`src/rtl/ledbits_driver.sv`:
```
// WIDTH-pin LED driver with SET/BLINK/ROTATE/BOUNCE modes stepped by an internal prescaler.
// Mode change reaches the leds after 1 cycle; en=0 freezes the prescaler and the leds; there is no backpressure.
module ledbits_driver #(
  parameter int               WIDTH   = 4,
  parameter logic [WIDTH-1:0] PATTERN = WIDTH'(4'b0101),
  parameter int               DIV     = 12_000_000
) (
  input  logic             clk,
  input  logic             rst,
  input  logic             en,
  input  logic [1:0]       mode,
  output logic [WIDTH-1:0] leds,
  output logic             tick
);

  localparam int CW = $clog2(DIV);
  localparam logic [CW-1:0] CMAX = CW'(DIV - 1);

  typedef enum logic [1:0] {
    M_SET    = 2'b00,
    M_BLINK  = 2'b01,
    M_ROTATE = 2'b10,
    M_BOUNCE = 2'b11
  } mode_e;

  mode_e            mode_q, mode_d, mode_in;
  logic             loaded, loaded_d;
  logic [CW-1:0]    cnt, cnt_d;
  logic             dir, dir_d;
  logic [WIDTH-1:0] leds_d;
  logic             tick_d;
  logic [WIDTH-1:0] shl, shr;

  assign mode_in = mode_e'(mode);
  assign shl     = leds << 1;
  assign shr     = leds >> 1;

  always_ff @(posedge clk) begin
    if (rst) begin
      mode_q <= M_SET;
      loaded <= 1'b0;
      cnt    <= '0;
      dir    <= 1'b0;
      leds   <= '0;
      tick   <= 1'b0;
    end else begin
      mode_q <= mode_d;
      loaded <= loaded_d;
      cnt    <= cnt_d;
      dir    <= dir_d;
      leds   <= leds_d;
      tick   <= tick_d;
    end
  end

  // 'loaded' forces a load on the first cycle after reset even when mode already reads SET.
  always_comb begin
    mode_d   = mode_q;
    loaded_d = loaded;
    cnt_d    = cnt;
    dir_d    = dir;
    leds_d   = leds;
    tick_d   = 1'b0;
    if (!loaded || (mode_in != mode_q)) begin
      mode_d   = mode_in;
      loaded_d = 1'b1;
      cnt_d    = '0;
      dir_d    = 1'b0;
      leds_d   = (mode_in == M_BOUNCE) ? WIDTH'(1) : PATTERN;
    end else if (en) begin
      if (cnt == CMAX) begin
        cnt_d  = '0;
        tick_d = 1'b1;
        case (mode_q)
          M_SET:    leds_d = PATTERN;
          M_BLINK:  leds_d = (leds == '0) ? PATTERN : '0;
          M_ROTATE: leds_d = shl | (leds >> (WIDTH - 1));
          M_BOUNCE: begin
            if (WIDTH > 1) begin
              if (!dir) begin
                leds_d = shl;
                if (shl[WIDTH-1]) dir_d = 1'b1;
              end else begin
                leds_d = shr;
                if (shr[0]) dir_d = 1'b0;
              end
            end
          end
          default:  leds_d = leds;
        endcase
      end else begin
        cnt_d = cnt + CW'(1);
      end
    end
  end

endmodule
```
`config.mk`:
```
export PLATFORM = asap7
export DESIGN_NAME = ledbits_driver
export DESIGN_NICKNAME = d
export VERILOG_FILES = /design/src/rtl/ledbits_driver.sv
export SDC_FILE = /design/constraint.sdc
export NUM_CORES = 1
export LEC_CHECK = 0
export ABC_AREA = 1
export BUFFER_PORTS_ARGS = -buffer_cell BUFx2_ASAP7_75t_R
export CAP_MARGIN = 20
export CORE_ASPECT_RATIO = 0.7
export CORE_UTILIZATION = 54
export CORNER = BC
export CTS_CLUSTER_DIAMETER = 15
export CTS_CLUSTER_SIZE = 24
export DETAILED_ROUTE_END_ITERATION = 7
export PLACE_DENSITY_LB_ADDON = 0.08
export RECOVER_POWER = 50
export SLEW_MARGIN = 20
export SYNTH_ARGS = -nofsm -noshare
export SYNTH_HDL_FRONTEND = slang
export SYNTH_SLANG_ARGS = --single-unit
```
`constraint.sdc`:
```
# times in ps, capacitances in fF
create_clock -name clk -period 380 [get_ports clk]
set_clock_uncertainty 10 [all_clocks]
set_input_delay 76 -clock clk [delete_from_list [all_inputs] [get_ports clk]]
set_output_delay 76 -clock clk [all_outputs]
set_load 2 [all_outputs]
```
==> impl_metrics.yaml, run 1 <==
die:
  die_h_um: 8.83
  initial_core_util: 0.571
  die_w_um: 11.8
  coreArea_sq_um: 63.0
  dieArea_sq_um: 104
  rows: 24
  io_pins: 10
sta:
  drv_slew: 0
  worst_pin_slew_ps: 136
  setup_viol_count_final: 0
  slew_headroom: 0.575
  fin_setup_tns_ps: 0
  setup_slack_ps: 110
  min_period_over_period: 0.711
  fmax_mhz: 3700
  min_period_ps: 270
  rsz0062_at_grt: "no"
  finalHoldViolCount: 0
grt:
  grt_max_degree: 17
  grt_pass1_vias: 2048
  grt_use_total: 0.0753
  overflow: 0
  grt_pass1_wl_um: 980
clock_tree:
  numCtsBuffers: 5
  worstSkewPairLatency_ps: 37
  post_cts_resized: 0
  cts.clk_slew.worst_paths_ps: 21
  clock_path_buffers: 2
  hold_buffers: 0
  cts-root-buf: "BUFx2"
  clkSinkCount: 33
  cts-htree-levels: 2
  cts_setup_buffers: 0
  cts_tree: "done"
logic_synthesis:
  synthXorXnorAreaFrac: 0.0178
  syn_area_per_cell_sq_um: 0.127
  synthFlopType: "DFFHQNx1"
  yosys.cell_types.count: 31
  yosysWarnings: 1
  synthAdderAreaFrac: 0
  syn_area_sq_um: 36.0
  syn-num-nets: 289
  synth_simple_gate_area_frac: 0.496
  synth_top_area_frac: 0.268
  synth-async-reset-ratio: 0
  yosys.area.top_type: "DFFHQNx1"
  synth_comb_area_leader: "simple AND/OR/NAND/NOR gates"
  synthCells: 284
  synth_compound_gate_area_share: 0.129
  synth-seq-cells: 33
  synth_area_leaders: "DFFHQNx1 27%, NAND2x1 10%, NOR2x1 9.0%"
  seq_area_frac_synth: 0.268
  yosysMostFrequentCell: "NAND2x1"
  ys_top_cells_by_count: "42 x NAND2x1, 37 x NOR2x1, 33 x DFFHQNx1, 33 x INVx1, 18 x NOR2x2"
final_layout:
  nFillCells: 353
  antenna_cells: 0
  post-route-cell-area_sq_um: 37.1
  syn_to_final_growth_pct: 3.20
  fin_cells: 339
  layout-drive-gt1-share: 0.251
  finalNetCount: 296
worst_setup_path:
  arrival_ps: 285
  cp-startpoint: "mode_q[0]$_SDFFE_PP0P_"
  crit_buf_inv: 1
  rr_worst_depth: 7
  cp.required_ps: 395
  r2r_end: "cnt[17]$_SDFFE_PP0P_"
  critical_path_class: "reg -> reg"
  cp_num_cells: 7
  cp-end-kind: "register"
  crit_path_cell_trace: "INVx4 > NAND2x1 > NAND2x2 > NOR2x1 > AND2x2 > OAI21x1 > AOI21x1"
  rrSetupSlack_ps: 110
  worst-path-max-fanout: 16
  cp_slowest_cell: "DFFHQNx1"
  reg2reg_from: "mode_q[0]$_SDFFE_PP0P_"
  max_stage_delay_ps: 67
  startpoint_type: "register"
  path_delay_family: "compound AO/OA/AOI/OAI gates"
  cp-endpoint: "cnt[17]$_SDFFE_PP0P_"
run:
  cap_viol_max_count: 0
placement:
  io_buffers: 9
  dp_hpwl_um: 485
  routabilityCongestion: 0.558
  dp.cells: 332
  place_ws_ps: 112
  place_area_sq_um: 36.8
drt:
  dr.first_iter.drc_count: 38
  ant_nets: 0
  first_pass_iters: 3
  drcViolationCount: 0
  finalWirelength_um: 580
  viasPerCell: 6.40
  vias: 2168
  wire_per_inst_um: 1.71
pwr:
  power.density_nw_per_um2: 5990
  power_leakage_nw: 20.1
  finalPower_w: 0.000222
  vdd_drop_max_mv: 1.44
worst_hold_path:
  hp-class: "in -> reg"
status:
  status: "finished, final reports clean"
## cell type report
class                   count  area (sq um)  share of cell area
multi-input cells         200          22.9               0.617
flip-flops and latches     33          9.62               0.259
inverters                  42          1.98              0.0534
well taps                  48          1.40              0.0377
repair buffers              9         0.656              0.0177
clock buffers               7         0.554              0.0149
## cell families after synthesis
logic type,after synthesis
compound gates,41
xor+xnor,4
flops,33
simple gates,155
buf+inv,51
## layout by cell type, fill, tap and decap left out
cell	count
INVx3	1
NAND2x2	7
AND3x1	9
INVx2	5
INVx1	35
NOR2x2	17
OA21x2	4
NOR3x2	4
XNOR2x2	1
NAND3x2	1
NOR3x1	8
AOI211x1	2
NAND3x1	14
OR4x1	2
DFFHQNx1	33
AOI21x1	16
INVx4	1
NOR2x1	38
AO21x1	6
BUFx2	15
OR3x1	1
XOR2x2	3
OAI21x1	10
NAND2x1	44
OA211x2	2
AND2x2	10
AO21x2	1
BUFx4f	1
## how the worst min path moves through the flow
| stage | start | end | slack [ps] | cells past startpoint |
|---|---|---|---|---|
| floorplan | cnt[7]$_SDFFE_PP0P_ | cnt[7]$_SDFFE_PP0P_ | 35 | 1 |
| global placement | cnt[7]$_SDFFE_PP0P_ | cnt[7]$_SDFFE_PP0P_ | 37 | 1 |
| detailed placement | cnt[7]$_SDFFE_PP0P_ | cnt[7]$_SDFFE_PP0P_ | 38 | 1 |
| CTS | rst | leds[0]$_SDFFE_PP0P_ | 34 | 2 |
| global route | rst | leds[0]$_SDFFE_PP0P_ | 33 | 2 |
| finish | rst | leds[0]$_SDFFE_PP0P_ | 35 | 2 |
## state kept, by name (all words and copies together) (netlist names)
| signal | flops |
|---|---|
| cnt | 24 |
| leds | 4 |
| mode_q | 2 |
| dir | 1 |
| loaded | 1 |
| tick | 1 |
## layer usage
metal,up-vias,share of wire,global-route usage,wire length [um]
M4,12,0.055,0.0199,32
M3,72,0.40,0.118,231
M6,0,0,0,0
M5,0,0.021,0.0176,12
M1,895,-,-,-
M2,1189,0.52,0.213,304
M7,-,0,0,0
## worst reg2reg max path: stages (launching register included)
cell,delay [ps]
DFFHQNx1,67
INVx4,9
NAND2x1,13
NAND2x2,7
NOR2x1,15
AND2x2,40
OAI21x1,73
AOI21x1,24
## through the flow
step	hold WS [ps]	util
after global placement	37.2	0.585
after floorplan	35.3	-
final	34.9	0.589
after global routing	32.7	0.589
after detailed placement	37.5	0.585
after CTS	33.8	0.594
## power by group
part           total [W]  switching (W)  internal, W
combinational  0.0000190      0.0000122   0.00000679
sequential      0.000133     0.00000196     0.000131
clock          0.0000706      0.0000432    0.0000274
total           0.000222      0.0000574     0.000165
Note: power is estimated with default switching activity, not from simulation.
==> inputs of run 2 (changes only) <==
Settings changed: ABC_AREA 1 to 0.
Clock period 380 ps to 280 ps, I/O delays scaled along.
==> run 2 against run 1 <==
Effect of this change:
- die area decreased by 27%
- non-clock buffer count is the same
- utilization rose by 1.4 points
- cell count is 34% lower
- register-to-register slack worse by 84 ps
- hold slack got worse by 12 ps
- global-route usage fell by 1.2 points
- sequential power up 35%
- clock power is 32% higher
==> impl_metrics.yaml, run 2 <==
status:
  status: "finished, final reports clean"
sta:
  worst_pin_slew_ps: 88.9
  min_period_ps: 254
  setup_slack_ps: 25.5
  drv_slew: 0
  fmax_mhz: 3930
  rsz0062_at_grt: "no"
  fin_setup_tns_ps: 0
  finalHoldViolCount: 0
  slew_headroom: 0.722
  setup_viol_count_final: 0
  min_period_over_period: 0.909
logic_synthesis:
  synth-seq-cells: 33
  syn-num-nets: 180
  syn_area_sq_um: 24.2
  synth_area_leaders: "DFFHQNx1 40%, OR3x1 7.2%, XOR2x2 6.0%"
  synthFlopType: "DFFHQNx1"
  syn_area_per_cell_sq_um: 0.138
  synthCells: 175
  ys_top_cells_by_count: "33 x DFFHQNx1, 20 x OR3x1, 17 x INVx1"
  seq_area_frac_synth: 0.398
  yosysMostFrequentCell: "DFFHQNx1"
  synth-async-reset-ratio: 0
  yosys.cell_types.count: 27
  yosys.area.top_type: "DFFHQNx1"
  synth_top_area_frac: 0.398
  yosysWarnings: 1
clock_tree:
  clock_path_buffers: 2
  cts-root-buf: "BUFx2"
  cts.clk_slew.worst_paths_ps: 22
  cts_setup_buffers: 0
  cts-htree-levels: 2
  worstSkewPairLatency_ps: 37
  cts_tree: "done"
  numCtsBuffers: 5
  post_cts_resized: 0
  hold_buffers: 0
  clkSinkCount: 33
drt:
  m4WireLength_um: 27
  viasPerCell: 6.78
  vias: 1525
  drt-m2-wl_um: 170
  wire_per_inst_um: 1.60
  first_pass_iters: 3
  route.m3.wl_um: 150
  finalWirelength_um: 359
  ant_nets: 0
  drcViolationCount: 0
  dr.first_iter.drc_count: 26
pwr:
  power_leakage_nw: 15.5
  power.density_nw_per_um2: 11300
  finalPower_w: 0.000293
  vdd_drop_max_mv: 3.26
die:
  die_w_um: 10.0
  coreArea_sq_um: 42.9
  rows: 20
  initial_core_util: 0.564
  die_h_um: 7.60
  dieArea_sq_um: 75.9
  io_pins: 10
grt:
  grt_pass1_vias: 1417
  grt_max_degree: 19
  grt_use_total: 0.0635
  overflow: 0
  grt_pass1_wl_um: 623
final_layout:
  largest_register: "cnt"
  mostFrequentLayoutCells: "33 x DFFHQNx1, 20 x OR3x1, 17 x INVx1, 15 x BUFx2, 11 x AND2x2"
  syn_to_final_growth_pct: 6.99
  finalNetCount: 190
  antenna_cells: 0
  postLayoutCoreUtil: 0.603
  top_regs: "cnt x24, leds x4, mode_q x2"
  post-route-cell-area_sq_um: 25.9
  layout-drive-gt1-share: 0.335
  final_common_cell: "DFFHQNx1"
  nFillCells: 237
  largest_register_ffs: 24
worst_setup_path:
  path_delay_family: "simple AND/OR/NAND/NOR gates"
  startpoint_type: "register"
  path_common_cell: "OR4x1"
  crit_buf_inv: 0
  crit_path_cell_trace: "OR4x1 > OR4x1 > OR5x1 > XOR2x2 > AND2x4"
  cp-end-kind: "register"
  cp.required_ps: 299
  cp_slowest_cell: "OR4x1"
  worst-path-max-fanout: 17
  arrival_ps: 274
  max_stage_delay_ps: 61
  critical_path_class: "reg -> reg"
placement:
  place_area_sq_um: 25.3
  place_ws_ps: 34.2
  dp_hpwl_um: 271
  io_buffers: 9
  routabilityCongestion: 0.521
run:
  cap_viol_max_count: 0
worst_hold_path:
  hp-class: "in -> reg"
-- run 2: cell count changes in the layout (fill, tap and decap cells not counted), moves of 6 or more --
cell	before	now
NAND2x1	44	5
NOR2x1	38	4
OR3x1	1	20
INVx1	35	17
NOR2x2	17	0
AOI21x1	16	0
NAND3x1	14	0
OR4x1	2	10
AND2x4	0	7
NAND2x2	7	0
NOR3x1	8	2
XOR2x2	3	9
-- run 2: area by class of cell --
type / count / area (sq um) / share of cell area
multi-input combinational: 119 / 13.1 / 0.507
inverter: 17 / 0.744 / 0.0287
clock buffer: 7 / 0.554 / 0.0214
sequential: 33 / 9.62 / 0.372
timing repair buffer: 9 / 0.656 / 0.0254
tap: 40 / 1.17 / 0.0451
-- run 2: cell families (layout without fill, tap and decap cells) --
logic type                after synthesis  after routing  synth area share
AOI/OAI and AO/OA                      21             21            0.0983
buffers and inverters                  23             33            0.0585
xor gates and xnor gates               14             14            0.0929
and+or+nand+nor                        84             84             0.352
DFF                                    33             33             0.398
-- run 2: metal layers --
metal,part of all wire,global-route usage,up-vias
M7,0,0,-
M6,0,0,0
M5,0.028,0.0210,0
M4,0.075,0.0248,14
M3,0.42,0.0998,69
M2,0.47,0.168,818
M1,-,-,624
-- run 2: path summary, 6_finish.rpt --
| kind | slack (ps) | startpoint | depth (start not counted) | end |
|---|---|---|---|---|
| worst min-delay path | 23 | mode[1] | 2 | mode_q[1]$_SDFFE_PP0P_ |
| worst max-delay path | 26 | cnt[4]$_SDFFE_PP0P_ | 5 | cnt[18]$_SDFFE_PP0P_ |
| worst min register to register | 37 | cnt[3]$_SDFFE_PP0P_ | 2 | cnt[3]$_SDFFE_PP0P_ |
| worst max register to register | 26 | cnt[4]$_SDFFE_PP0P_ | 5 | cnt[18]$_SDFFE_PP0P_ |
-- run 2: metrics by stage --
| stage | hold WS (ps) | instances |
|---|---|---|
| CTS | 22.6 | 225 |
| global route | 21.4 | 225 |
| finish | 22.8 | 225 |
| global placement | 35.0 | 218 |
| detailed placement | 35.9 | 218 |
| floorplan | 34.3 | 175 |
-- run 2: worst reg2reg max path, delay by kind of cell, from the launching register on --
family	cells	stage delay, ps
AND/OR/NAND/NOR	4	159
flip-flops	1	52
XOR/XNOR	1	28
-- run 2: power by group --
part	total, W	internal [W]	switching [W]
registers	0.000180	0.000178	0.00000264
logic	0.0000191	0.00000934	0.00000978
clock network	0.0000933	0.0000372	0.0000561
